<file path="src/rtl/shift_sched_pkg.sv">
// Shared types and defaults for the shift-register scheduler.
// Holds the FSM state enum and the default WIDTH/NREQ values.
package shift_sched_pkg;

  typedef enum logic [1:0] {
    IDLE,
    SHIFT,
    PARITY
  } sched_state_t;

  localparam int WIDTH_DEF = 8;
  localparam int NREQ_DEF  = 2;

endpackage

</file>
<file path="src/rtl/shift_sched_dp.sv">
// Load/shift register with bit counter (and parity accumulator when
// SHIFT_SCHED_PARITY_EN is defined); MSB-first serialiser datapath.
// Ports: Clk, Rst (sync, active-high), load, shift, din, len ->
//        msb, cnt_is_one, parity (SHIFT_SCHED_PARITY_EN only).
module shift_sched_dp
  import shift_sched_pkg::*;
#(
  parameter int WIDTH = WIDTH_DEF,
  parameter int LENW  = $clog2(WIDTH + 1)
) (
  input  logic             Clk,
  input  logic             Rst,
  input  logic             load,
  input  logic             shift,
  input  logic [WIDTH-1:0] din,
  input  logic [LENW-1:0]  len,
  output logic             msb,
  output logic             cnt_is_one
`ifdef SHIFT_SCHED_PARITY_EN
  ,
  output logic             parity
`endif
);

  logic [WIDTH-1:0] sr_q, sr_d;
  logic [LENW-1:0]  cnt_q, cnt_d;
  logic [LENW-1:0]  len_eff;

  // Zero or oversize lengths both mean a full word.
  always_comb begin
    len_eff = len;
    if (len == '0 || len > LENW'(WIDTH)) begin
      len_eff = LENW'(WIDTH);
    end
  end

  always_comb begin
    sr_d  = sr_q;
    cnt_d = cnt_q;
    if (load) begin
      sr_d  = din;
      cnt_d = len_eff;
    end else if (shift) begin
      sr_d  = {sr_q[WIDTH-2:0], 1'b0};
      cnt_d = cnt_q - LENW'(1);
    end
  end

  always_ff @(posedge Clk) begin
    if (Rst) begin
      sr_q  <= '0;
      cnt_q <= '0;
    end else begin
      sr_q  <= sr_d;
      cnt_q <= cnt_d;
    end
  end

  assign msb        = sr_q[WIDTH-1];
  assign cnt_is_one = (cnt_q == LENW'(1));

`ifdef SHIFT_SCHED_PARITY_EN
  logic par_q, par_d;

  // Accumulates exactly the bits that leave on accepted beats.
  always_comb begin
    par_d = par_q;
    if (load) begin
      par_d = 1'b0;
    end else if (shift) begin
      par_d = par_q ^ sr_q[WIDTH-1];
    end
  end

  always_ff @(posedge Clk) begin
    if (Rst) begin
      par_q <= 1'b0;
    end else begin
      par_q <= par_d;
    end
  end

  assign parity = par_q;
`endif

endmodule

</file>
<file path="src/rtl/shift_reg_sched.sv">
// Round-robin scheduler sharing one MSB-first shift register among NREQ
// requesters; optional even-parity beat under SHIFT_SCHED_PARITY_EN.
// Ports: Clk, Rst (sync, active-high), req_valid/req_data/req_len ->
//        req_ready; ser_out/ser_valid/ser_last <- ser_ready; busy, grant_id.
module shift_reg_sched
  import shift_sched_pkg::*;
#(
  parameter int WIDTH = WIDTH_DEF,
  parameter int NREQ  = NREQ_DEF
) (
  input  logic                                Clk,
  input  logic                                Rst,
  input  logic [NREQ-1:0]                     req_valid,
  input  logic [NREQ*WIDTH-1:0]               req_data,
  input  logic [NREQ*$clog2(WIDTH+1)-1:0]     req_len,
  output logic [NREQ-1:0]                     req_ready,
  output logic                                ser_out,
  output logic                                ser_valid,
  output logic                                ser_last,
  input  logic                                ser_ready,
  output logic                                busy,
  output logic [$clog2(NREQ)-1:0]             grant_id
);

  localparam int LENW = $clog2(WIDTH + 1);
  localparam int GW   = $clog2(NREQ);

  sched_state_t     state_q, state_d;
  logic [GW-1:0]    rr_q, rr_d;
  logic [GW-1:0]    gid_q, gid_d;
  logic [GW-1:0]    gnt, idx;
  logic             hit;
  logic [WIDTH-1:0] din_sel;
  logic [LENW-1:0]  len_sel;
  logic             load, shift;
  logic             msb, cnt_is_one;
`ifdef SHIFT_SCHED_PARITY_EN
  logic             parity;
`endif

  // First valid requester at or after rr_q, wrapping.
  always_comb begin
    gnt = '0;
    idx = '0;
    hit = 1'b0;
    for (int k = 0; k < NREQ; k++) begin
      idx = GW'((int'(rr_q) + k) % NREQ);
      if (!hit && req_valid[idx]) begin
        hit = 1'b1;
        gnt = idx;
      end
    end
  end

  always_comb begin
    din_sel = '0;
    len_sel = '0;
    for (int i = 0; i < NREQ; i++) begin
      if (GW'(i) == gnt) begin
        din_sel = req_data[i*WIDTH +: WIDTH];
        len_sel = req_len[i*LENW +: LENW];
      end
    end
  end

  always_comb begin
    state_d   = state_q;
    rr_d      = rr_q;
    gid_d     = gid_q;
    req_ready = '0;
    load      = 1'b0;
    shift     = 1'b0;
    ser_valid = 1'b0;
    ser_out   = 1'b0;
    ser_last  = 1'b0;
    unique case (state_q)
      IDLE: begin
        // No accept strobe while reset is held: the word would be lost.
        if (hit && !Rst) begin
          req_ready[gnt] = 1'b1;
          load           = 1'b1;
          gid_d          = gnt;
          rr_d           = (gnt == GW'(NREQ-1)) ? '0 : gnt + GW'(1);
          state_d        = SHIFT;
        end
      end
      SHIFT: begin
        ser_valid = 1'b1;
        ser_out   = msb;
`ifndef SHIFT_SCHED_PARITY_EN
        ser_last  = cnt_is_one;
`endif
        shift     = ser_ready;
        if (ser_ready && cnt_is_one) begin
`ifdef SHIFT_SCHED_PARITY_EN
          state_d = PARITY;
`else
          state_d = IDLE;
`endif
        end
      end
`ifdef SHIFT_SCHED_PARITY_EN
      PARITY: begin
        ser_valid = 1'b1;
        ser_out   = parity;
        ser_last  = 1'b1;
        if (ser_ready) begin
          state_d = IDLE;
        end
      end
`endif
      default: state_d = IDLE;
    endcase
  end

  always_ff @(posedge Clk) begin
    if (Rst) begin
      state_q <= IDLE;
      rr_q    <= '0;
      gid_q   <= '0;
    end else begin
      state_q <= state_d;
      rr_q    <= rr_d;
      gid_q   <= gid_d;
    end
  end

  assign busy     = (state_q != IDLE);
  assign grant_id = gid_q;

  shift_sched_dp #(
    .WIDTH(WIDTH),
    .LENW (LENW)
  ) u_dp (
    .Clk       (Clk),
    .Rst       (Rst),
    .load      (load),
    .shift     (shift),
    .din       (din_sel),
    .len       (len_sel),
    .msb       (msb),
    .cnt_is_one(cnt_is_one)
`ifdef SHIFT_SCHED_PARITY_EN
    ,
    .parity    (parity)
`endif
  );

endmodule

</file>
<file path="config.mk">
export PLATFORM = asap7
export DESIGN_NAME = shift_reg_sched
export DESIGN_NICKNAME = d
export VERILOG_FILES = /design/src/rtl/shift_sched_pkg.sv /design/src/rtl/shift_sched_dp.sv /design/src/rtl/shift_reg_sched.sv
export SDC_FILE = /design/constraint.sdc
export NUM_CORES = 1
export LEC_CHECK = 0
export BUFFER_PORTS_ARGS = -buffer_cell BUFx2_ASAP7_75t_R
export CORE_ASPECT_RATIO = 1.2
export CORE_UTILIZATION = 48
export CORNER = WC
export DETAILED_ROUTE_END_ITERATION = 12
export PLACE_DENSITY = 0.89
export SETUP_SLACK_MARGIN = 50.0
export SLEW_MARGIN = 10
export SYNTH_ARGS = -nofsm -noshare
export SYNTH_HDL_FRONTEND = slang
export SYNTH_SLANG_ARGS = --single-unit
</file>
<file path="constraint.sdc">
# times in ps, capacitances in fF
create_clock -name Clk -period 330 [get_ports Clk]
set_input_delay 49.5 -clock Clk [delete_from_list [all_inputs] [get_ports Clk]]
set_output_delay 49.5 -clock Clk [all_outputs]
set_load 5 [all_outputs]
</file>
Word-level counts from Yosys, hierarchy flattened
Cells that the tools add are included.
- muxes and demuxes: 29
- reductions and logical operators: 13
- div/mod/pow operators: 0
- $lt $le $gt $ge: 5
- eq/ne operators: 4
- bitwise logic cells: 0
- $mul: 0
- shift-type cells: 0
- $add $sub $neg: 3
- operators by type and width (operator ; number):
    8-bit 2-to-1 mux ; 3
    1-bit 2-to-1 mux ; 16
    4-bit 2-to-1 mux ; 4
    2-bit 2-to-1 mux ; 4
    1-bit by 2-bit less-than comparator with 1-bit output, second input constant ; 3
    4-bit by 1-bit == test with 1-bit output, second input constant ; 1
    4-bit > comparator, second input constant ; 1
    1-bit logical AND ; 4
    4-bit zero test ; 1
    2-bit inequality test, second input constant ; 2
    2-bit one-hot mux with 2 select lines ; 1
    2-bit AND reduction ; 2
    2-bit nonzero test ; 2
    4-bit by 1-bit subtractor with 4-bit output, second input constant ; 1
    1-bit adder, second input constant ; 2
    2-bit by 1-bit == test with 1-bit output, second input constant ; 1
    1-bit zero test ; 2
    2-bit zero test ; 1
    1-bit demux with 1-bit select ; 1
    1-bit >= comparator, second input constant ; 1
    1-bit logical OR ; 1
- bits in writable memories: 0
- memories kept: 0
- bits in registers: 16
- bits in latches: 0
- bits in read-only memories: 0
- logic and storage cells: 59
- bits of input ports: 29
- output and inout port bits: 7

Depth between registers and ports, before layout
Gate-level depths: netlist of run 1.
- depth in word-level cells: 12
- depth in mapped cells: 6
- depth with buffers taken out: 4

By module
Synthesis of run 1 repeated with hierarchy kept, for this count alone.
- cells, all modules: 135
- area, all modules: 15.790 sq um
- by module, submodules not included (module ; seq. area each (sq um) ; instances ; area an instance (sq um) ; cells each):
    shift_sched_dp ; 3.499 ; 1 ; 10.119 ; 83
    shift_reg_sched ; 0.875 ; 1 ; 5.672 ; 52

Worst setup path after synthesis of run 1
Ideal clock, no wire load.
- path type: register -> register
- from: reg state_q[0]
- to: reg u_dp.sr_q[0]
- buffers on the path: 2
- required time: 300.1 ps
- clock period less this slack: 338.9 ps
- arrival: 309.0 ps
- slack: -8.9 ps
- library setup time: 29.9 ps
- stages on the path, launching flop included: 7
- cell sequence: DFFHQNx1 > BUFx5 > INVx2 > AND2x2 > BUFx2 > OR4x1 > OAI21x1
- longest elaborated chain between the ends: 3
- elaborated cells between the ends (all ways): 6
- classes of those cells: eq/ne: 1; mux: 3; reduce/logical: 2
- RTL lines (what ; line ; RTL):
    start: declaration ; shift_reg_sched.sv:28 ; sched_state_t state_q, state_d;
    start signal: assignment ; shift_reg_sched.sv:122 ; state_q <= state_d;
    2-bit by 1-bit == test with 1-bit output or 2-bit zero test (tied branches) ; shift_reg_sched.sv:76 ; unique case (state_q)
    1-bit 2-to-1 mux ; shift_reg_sched.sv:76 ;
    2-bit nonzero test (no line) or 8-bit 2-to-1 mux (tied branches) ; - ;
    end signal: assignment ; shift_sched_dp.sv:54 ; sr_q <= sr_d;
    end: declaration ; shift_sched_dp.sv:25 ; logic [WIDTH-1:0] sr_q, sr_d;
Parallel ways exist; a longest one is shown, timed or not.
A chain may end at the register's enable or synchronous reset.

Worst setup path in the final report of run 1
- from: reg state_q[0]
- to: out req_ready[0]
- longest elaborated chain between the ends: 2
- RTL lines (what ; line ; RTL):
    2-bit zero test ; shift_reg_sched.sv:76 ;
    2-bit 2-to-1 mux ; shift_reg_sched.sv:76 ;
    end: declaration ; shift_reg_sched.sv:16 ; output logic [NREQ-1:0] req_ready,
Every way passes these cells.

==> results of run 1 <==
registers in the layout (all words and copies together), names as in the netlist:
| register | flops |
|---|---|
| grant_id | 1 |
| rr_q | 1 |
| state_q | 1 |
| u_dp.cnt_q | 4 |
| u_dp.sr_q | 8 |
worst max-delay path by stage:
stage | startpoint | to | cells after the start
CTS | state_q[0] | req_ready[0] | 3
floorplan | rr_q | u_dp.cnt_q[1] | 4
finish | state_q[0] | req_ready[0] | 3
global placement | state_q[0] | u_dp.sr_q[1] | 5
detailed placement | state_q[0] | u_dp.sr_q[1] | 5
global route | state_q[0] | req_ready[0] | 3
area by class of cell:
| class | count | share of cell area (%) |
|---|---|---|
| clock buffer | 4 | 1.79 |
| inverter | 10 | 2.35 |
| multi-input combinational | 80 | 47.3 |
| sequential | 15 | 18.5 |
| tap | 46 | 5.68 |
| timing repair buffer | 61 | 24.3 |
routing by layer:
layer / track usage (%) / up-vias / part of all wire (%) / wire, um
M4: 1.61 / 22 / 7.6 / 29
M6: 0 / 0 / 0 / 0
M3: 17.6 / 80 / 55 / 208
M2: 14.4 / 708 / 31 / 119
M7: 0 / - / 0 / 0
M1: - / 543 / - / -
M5: 3.83 / 0 / 6.0 / 23
worst max-delay path, delay by kind of cell (launching register included):
kind | cells | cell delay [ps]
flip-flops | 1 | 124
AO/OA/AOI/OAI | 1 | 84
AND/OR/NAND/NOR | 1 | 33
buffers and inverters | 1 | 29
power by group through the flow:
| stage | Sequential, mW | Combinational (mW) | Clock, mW |
|---|---|---|---|
| 3_5_place_dp | 0.0541 | 0.0401 | 0 |
| 2_1_floorplan | 0.0531 | 0.0311 | 0 |
| 6_report | 0.0522 | 0.0499 | 0.0316 |
| 3_3_place_gp | 0.0540 | 0.0394 | 0 |
| 4_1_cts | 0.0520 | 0.0461 | 0.0316 |
| 5_1_grt | 0.0524 | 0.0519 | 0.0330 |
timing repair:
item	4_1_cts	5_1_grt
setup buffers	7	4
endpoints found under the hold margin	0	0
pin swaps	3	7
setup endpoints to repair	19	21
resized for setup	26	15
per-stage QoR:
stage / setup WS (ps) / util, %
after floorplan: 5.80 / -
after global placement: -1.60 / 63.3
after detailed placement: -10.8 / 63.3
after CTS: -52.3 / 68.9
after global routing: -63.6 / 71.9
final: -56.3 / 71.9
cell usage in the layout, fill, tap and decap left out, drive strengths merged, types with 3 or more instances in the layout:
| cell | instances |
|---|---|
| NAND2 | 5 |
| OAI21 | 4 |
| BUF | 65 |
| NOR2 | 3 |
| OR3 | 6 |
| AOI21 | 8 |
| AND3 | 9 |
| AO21 | 5 |
| AO22 | 3 |
| AO31 | 7 |
| INV | 10 |
| AND2 | 5 |
| DFFHQN | 15 |
| AOI221 | 11 |
cells by family after synthesis:
group	Yosys count	share of synthesized area, %
buf+inv	20	8.25
flops	15	26.6
xor+xnor	3	2.93
simple gates	33	19.6
compound gates	44	42.6
==> flow_summary.yaml, run 1 <==
setup_path:
  rr_worst_depth: 7
  required_ps: 281
  cp_max_fo: 3
  path_cells: "OA211x2 -> AND2x4 -> BUFx6f"
  rr_startpoint: "state_q[0]"
  cp.arrival_ps: 337
  r2r_setup_slack_ps: -37
  worstReg2RegEnd: "u_dp.cnt_q[3]"
  cp-start-kind: "register"
  slowest_delay_ps: 124
  cpMaxStageDelayCell: "DFFHQNx1"
  crit_type: "register to output pin"
  cp-end-kind: "output pin"
die:
  die_height_um: 8.41
  row_count: 23
  pin_count: 36
  initial_core_util_pct: 50.0
  dieArea_sq_um: 61.7
  dieWidth_um: 7.34
  core_sq_um: 32.9
global_route:
  grt_pass1_vias: 1393
  grt_first_pass_wirelength_um: 602
  grt.overflow.total: 0
  grt_usage_pct: 7.78
  grt_max_degree: 13
routing:
  antenna_left: 0
  drc: 0
  vias: 1353
  drt_wl_total_um: 381
  dr.pass1.iters: 4
  viasPerCell: 6.26
  drt_iter0_drc: 27
  wire_per_inst_um: 1.76
power:
  seq_power_share_pct: 39.0
  clockPowerShare_pct: 23.7
  p_int_mw: 0.0917
  pwr-share-comb_pct: 37.3
  swShare_pct: 31.2
  ir_drop_mv: 4.73
  totalPowerFinal_mw: 0.134
  power.switching_mw: 0.0418
  cellPowerDensity_nw_per_um2: 5660
  p_leak_nw: 274
clock_network:
  htreeDepth: 1
  clkSlewWorstSetupHoldPaths_ps: 48
  clock_latency_ps: 66
  cts-buffers-inserted: 3
  cts_sinks: 15
  cts_root_buf: "BUFx2"
  cts_tree: "done"
  clockBufferDepth: 2
  ctsHoldBuffers: 0
yosys:
  ys_types: 32
  ys_seq_area_share_pct: 26.6
  syn_area_per_cell_sq_um: 0.143
  synthCells: 115
  ys_warn_count: 1
  ys_async_sr_fraction_pct: 0
  synth_area_leaders: "DFFHQNx1, AOI221x1, AO31x2"
  synth_top_flop_cell: "DFFHQNx1"
  synth_top_cell_by_area: "DFFHQNx1"
  synth_top_area_share_pct: 26.6
  syn_nets: 144
  synth_common_cells: "DFFHQNx1, AOI221x1, AND3x1, AOI21x1, INVx1"
  synth.most_common_cell: "DFFHQNx1"
  syn-cell-area_sq_um: 16.4
  ys_ff_latch: 15
placement:
  dpl_cell_area_sq_um: 20.8
  placed_cells: 201
  dp_hpwl_um: 287
  port_buffers: 35
  gp_congestion: 0.518
finish:
  nNetsFinal: 200
  syn2layout_area_growth_pct: 43.7
  n_fill_cell: 163
  regArea_sq_um: 4.37
  multiInputGateArea_sq_um: 11.2
  antennaDiodeCount: 0
  drive_gt1_share_pct: 54.1
  finalInstanceArea_sq_um: 23.6
  final_cells: 216
sta:
  setup_viol: 18
  fin_crit_ps: 386
  hold_violations: 0
  period_share_pct: 117
  fin_setup_tns_ps: -601
  skew_ps: 7.40
  slew_headroom_pct: 63.0
  rsz0062_at_grt: "yes"
  fmax_mhz: 2590
  maxSlewViolCount: 0
  whs_ps: 5.88
  worst-slew-pin-transition_ps: 118
  worst_slack_ps: -56.3
min_path:
  worstHoldPathCells: 2
  min_from: "Rst"
  min_path_type: "input port to register"
  hold_end: "rr_q"
outcome:
  status: "finished with violations"
  violations: "setup timing"
job:
  maxCapViolCount: 0
No activity file was read; power rests on OpenSTA's default activity.
==> inputs of run 2 (changes only) <==
- CAP_MARGIN: unset -> 30
- CORE_ASPECT_RATIO: 1.2 -> unset
==> flow_summary.yaml, run 2 (same netlist as run 1, synthesis figures left out) <==
routing:
  antenna_left: 0
  drc: 0
  drt_wl_total_um: 359
  viasPerCell: 6.39
  wire_per_inst_um: 1.69
  dr.pass1.iters: 4
  drt_iter0_drc: 10
  vias: 1354
setup_path:
  r2r_setup_slack_ps: -22
  crit_buf_inv: 3
  cp-end-kind: "output pin"
  rr_startpoint: "state_q[0]"
  cp-start-kind: "register"
  worstReg2RegEnd: "u_dp.cnt_q[3]"
  slowest_delay_ps: 95
  crit_family: "flip-flops"
  path_cells: "BUFx6f -> INVx8 -> OR3x2 -> NOR2x2 -> BUFx6f"
  path_common_cell: "BUFx6f"
  rr_worst_depth: 7
  cp_max_fo: 4
  cp.arrival_ps: 315
  crit_type: "register to output pin"
  cpMaxStageDelayCell: "DFFHQNx1"
  required_ps: 281
power:
  pwr-share-comb_pct: 40.3
  power.switching_mw: 0.0408
  swShare_pct: 32.6
  cellPowerDensity_nw_per_um2: 5360
  ir_drop_mv: 3.57
  p_int_mw: 0.0842
  p_leak_nw: 273
  seq_power_share_pct: 41.1
  clockPowerShare_pct: 18.6
clock_network:
  cts-buffers-inserted: 3
  clkSlewWorstSetupHoldPaths_ps: 46
  cts_tree: "done"
  cts_root_buf: "BUFx2"
  clock_latency_ps: 64
  clockBufferDepth: 2
  ctsHoldBuffers: 0
  cts_sinks: 15
  htreeDepth: 1
die:
  dieWidth_um: 7.85
  initial_core_util_pct: 50.2
  dieArea_sq_um: 61.6
  core_sq_um: 32.8
  die_height_um: 7.85
  row_count: 21
  pin_count: 36
min_path:
  min_from: "Rst"
  min_path_type: "input port to register"
  worstHoldPathCells: 2
  hold_end: "rr_q"
finish:
  drive_gt1_share_pct: 55.3
  regMostFlops: "u_dp.sr_q"
  largest_reg_flops: 8
  nNetsFinal: 200
  n_fill_cell: 147
  finalInstanceArea_sq_um: 23.4
  final_common_cell: "BUFx2"
  final_cell_mix: "BUFx2, DFFHQNx1, AOI221x1"
  antennaDiodeCount: 0
  syn2layout_area_growth_pct: 42.2
  largestRegisters: "u_dp.sr_q (8), u_dp.cnt_q (4)"
placement:
  port_buffers: 35
  gp_congestion: 0.478
  dp_hpwl_um: 281
  dpl_cell_area_sq_um: 20.6
global_route:
  grt_max_degree: 13
  grt.overflow.total: 0
  grt_first_pass_wirelength_um: 615
  grt_pass1_vias: 1453
  grt_usage_pct: 7.66
sta:
  hold_violations: 0
  skew_ps: 6.42
  period_share_pct: 110
  worst_slack_ps: -34.1
  worst-slew-pin-transition_ps: 81.2
  fin_crit_ps: 364
  setup_viol: 18
  fmax_mhz: 2750
  whs_ps: 8.02
  maxSlewViolCount: 0
  slew_headroom_pct: 74.6
  rsz0062_at_grt: "yes"
job:
  maxCapViolCount: 0
outcome:
  status: "finished with violations"
  violations: "setup timing"
run 2: cell types whose count changed in the layout (fill, tap and decap cells not counted), moves of 2 or more:
| cell | delta |
|---|---|
| BUFx4f | +2 |
| AO22x2 | +2 |
| BUFx6f | -2 |
| BUFx3 | -3 |
| AO22x1 | -2 |
| BUFx2 | +3 |
run 2: cell type report:
| cell class | instances | area [sq um] | area share, % |
|---|---|---|---|
| Multi-Input combinational cell | 80 | 11.1 | 47.5 |
| Timing Repair Buffer | 61 | 5.83 | 25.0 |
| Sequential cell | 15 | 4.37 | 18.7 |
| Tap cell | 42 | 1.22 | 5.24 |
| Inverter | 10 | 0.554 | 2.37 |
| Clock buffer | 4 | 0.292 | 1.25 |
run 2: per-layer routing:
metal / track usage [%] / share of wire [%] / wire, um
M2: 16.0 / 36 / 129
M4: 1.81 / 7.8 / 28
M7: 0 / 0 / 0
M3: 16.2 / 51 / 182
M6: 0 / 0 / 0
M5: 3.31 / 5.3 / 19
run 2: worst register-to-register path, stage by stage, from the launching register on:
cell      delay (ps)
DFFHQNx1          95
BUFx6f            40
INVx8             12
BUFx2             31
BUFx12f           29
AND5x1            59
XOR2x2            44
AOI221x1          23
run 2: worst max-delay path by stage:
stage,depth (start not counted),start,end
after floorplan,4,rr_q,u_dp.cnt_q[1]
after global placement,6,state_q[0],u_dp.sr_q[7]
after detailed placement,6,state_q[0],u_dp.sr_q[7]
after CTS,4,state_q[0],req_ready[0]
after global routing,5,state_q[0],req_ready[1]
final,5,state_q[0],req_ready[1]
run 2: power by group through the flow:
stage                     clock network [mW]  registers, mW  logic, mW
after floorplan                            0         0.0531     0.0311
after global placement                     0         0.0536     0.0396
after CTS                             0.0232         0.0515     0.0468
after global routing                  0.0248         0.0517     0.0525
final                                 0.0233         0.0515     0.0504
after detailed placement                   0         0.0537     0.0403
run 2: stage by stage:
| stage | TNS (ps) | cells | util [%] | total power, mW | setup slack [ps] |
|---|---|---|---|---|---|
| floorplan | 0 | 115 | - | 0.0843 | 5.80 |
| global placement | 0 | 196 | 62.9 | 0.0931 | 1.97 |
| detailed placement | -29.7 | 196 | 62.9 | 0.0940 | -5.45 |
| CTS | -137 | 210 | 68.8 | 0.121 | -34.2 |
| global route | -363 | 212 | 71.3 | 0.129 | -42.9 |
| finish | -231 | 212 | 71.3 | 0.125 | -34.1 |
run 2: timing repair:
item | CTS | global route
setup endpoints to repair | 19 | 19
hold endpoints to repair | 0 | 0
pin swaps | 4 | 5
resized for setup | 31 | 13
setup buffers | 10 | 2
==> inputs of run 3 (changes only) <==
- BUFFER_PORTS_ARGS: -buffer_cell BUFx2_ASAP7_75t_R -> unset
- CORE_UTILIZATION: 48 -> 50
- DONT_BUFFER_PORTS: unset -> 1
- PLACE_DENSITY: 0.89 -> 0.81
==> flow_summary.yaml, run 3 (same netlist as run 1, synthesis figures left out) <==
outcome:
  status: "finished with violations"
  violations: "setup timing"
die:
  core_sq_um: 30.6
  row_count: 20
  die_height_um: 7.73
  dieArea_sq_um: 59.8
  initial_core_util_pct: 53.7
  dieWidth_um: 7.73
  pin_count: 36
routing:
  drt_wl_total_um: 354
  drt_iter0_drc: 19
  m3_length_um: 171
  antenna_left: 0
  wl_m4_um: 53
  vias: 1290
  dr.pass1.iters: 2
  wire_per_inst_um: 1.90
  viasPerCell: 6.94
  drt-m2-wl_um: 111
  drc: 0
finish:
  n_fill_cell: 118
  final_common_cell: "BUFx2"
  final_cell_mix: "BUFx2, DFFHQNx1, AOI221x1"
  antennaDiodeCount: 0
  largest_reg_flops: 8
  nNetsFinal: 176
  regArea_sq_um: 4.37
  fin_util_pct: 68.6
  multiInputGateArea_sq_um: 11.1
  drive_gt1_share_pct: 47.9
  largestRegisters: "u_dp.sr_q (8), u_dp.cnt_q (4)"
  syn2layout_area_growth_pct: 27.9
  regMostFlops: "u_dp.sr_q"
clock_network:
  clockBufferDepth: 2
  cts_root_buf: "BUFx2"
  cts_sinks: 15
  cts-buffers-inserted: 3
  clkSlewWorstSetupHoldPaths_ps: 44
  htreeDepth: 1
  clock_latency_ps: 64
  cts_tree: "done"
setup_path:
  required_ps: 281
  crit_end: "req_ready[1]"
  r2r_setup_slack_ps: -20
  crit_type: "register to output pin"
  crit_start: "state_q[0]"
  rr_startpoint: "state_q[0]"
  worstReg2RegEnd: "u_dp.sr_q[5]"
  rr_worst_depth: 8
  cp-end-kind: "output pin"
  cp.arrival_ps: 306
  cp_max_fo: 4
  cp-start-kind: "register"
placement:
  port_buffers: 0
  gp_congestion: 0.516
  dp_hpwl_um: 244
global_route:
  busiest_layer: "M2"
  grt.overflow.total: 0
  grt_pass1_vias: 1217
  grt_max_degree: 19
  grt_usage_pct: 7.19
  use_m2_pct: 15.3
  grt_first_pass_wirelength_um: 551
  grtUsagem3_pct: 14.2
  m4_usage_pct: 2.45
sta:
  rsz0062_at_grt: "yes"
  setup_viol: 16
  hold_violations: 0
  fmax_mhz: 2810
  fin_crit_ps: 356
  period_share_pct: 108
  worst-slew-pin-transition_ps: 94.2
  worst_slack_ps: -25.8
  slew_headroom_pct: 70.6
  whs_ps: 1.14
  maxSlewViolCount: 0
  skew_ps: 5.30
min_path:
  min_path_type: "input port to register"
  worstHoldPathCells: 2
  min_from: "Rst"
power:
  cellPowerDensity_nw_per_um2: 5600
  totalPowerFinal_mw: 0.118
  ir_drop_mv: 3.33
  p_leak_nw: 228
job:
  maxCapViolCount: 0
-- run 3: area by class of cell --
class	count	share of cell area, %
flip-flops and latches	15	20.8
clock buffers	4	1.39
repair buffers	37	16.9
multi-input cells	80	52.7
well taps	40	5.55
inverters	10	2.64
-- run 3: how the worst min path moves through the flow --
stage,end
3_3_place_gp,rr_q
3_5_place_dp,rr_q
2_1_floorplan,u_dp.sr_q[0]
4_1_cts,rr_q
5_1_grt,u_dp.sr_q[7]
6_report,u_dp.sr_q[4]
-- run 3: metrics by stage --
stage | setup TNS [ps] | cell area, sq um | instances | worst slack (ps)
after floorplan | 0 | 16.8 | 115 | 5.80
after global placement | 0 | 17.9 | 156 | 24.0
after detailed placement | 0 | 17.9 | 156 | 18.2
after CTS | -155 | 19.9 | 179 | -26.4
after global routing | -357 | 21.0 | 186 | -33.8
final | -230 | 21.0 | 186 | -25.8
-- run 3: repair_timing --
| item | in CTS | in global routing |
|---|---|---|
| pin swaps | 5 | 6 |
| hold buffers | 9 | 2 |
| endpoints found under the hold margin | 15 | 10 |
| setup buffers | 10 | 5 |
| gates resized for setup | 12 | 14 |
| setup endpoints to repair | 18 | 19 |
-- run 3: critical path: stages, from the launching register on --
cell,delay [ps]
DFFHQNx1,86
BUFx6f,35
INVx8,11
OR3x1,50
BUFx6f,33
NOR2x2,27
-- run 3: routing by layer --
metal | vias up | part of all wire (%)
M1 | 495 | -
M2 | 655 | 31
M3 | 119 | 48
M4 | 21 | 15
M5 | 0 | 4.8
M6 | 0 | 0
M7 | - | 0
-- run 3: report_power, final --
part / switching (mW) / leakage (nW) / internal (mW)
Clock: 0.0138 / 3.77 / 0.00959
Sequential: 0.00362 / 42.0 / 0.0478
Combinational: 0.0204 / 182 / 0.0222
Total: 0.0379 / 228 / 0.0796
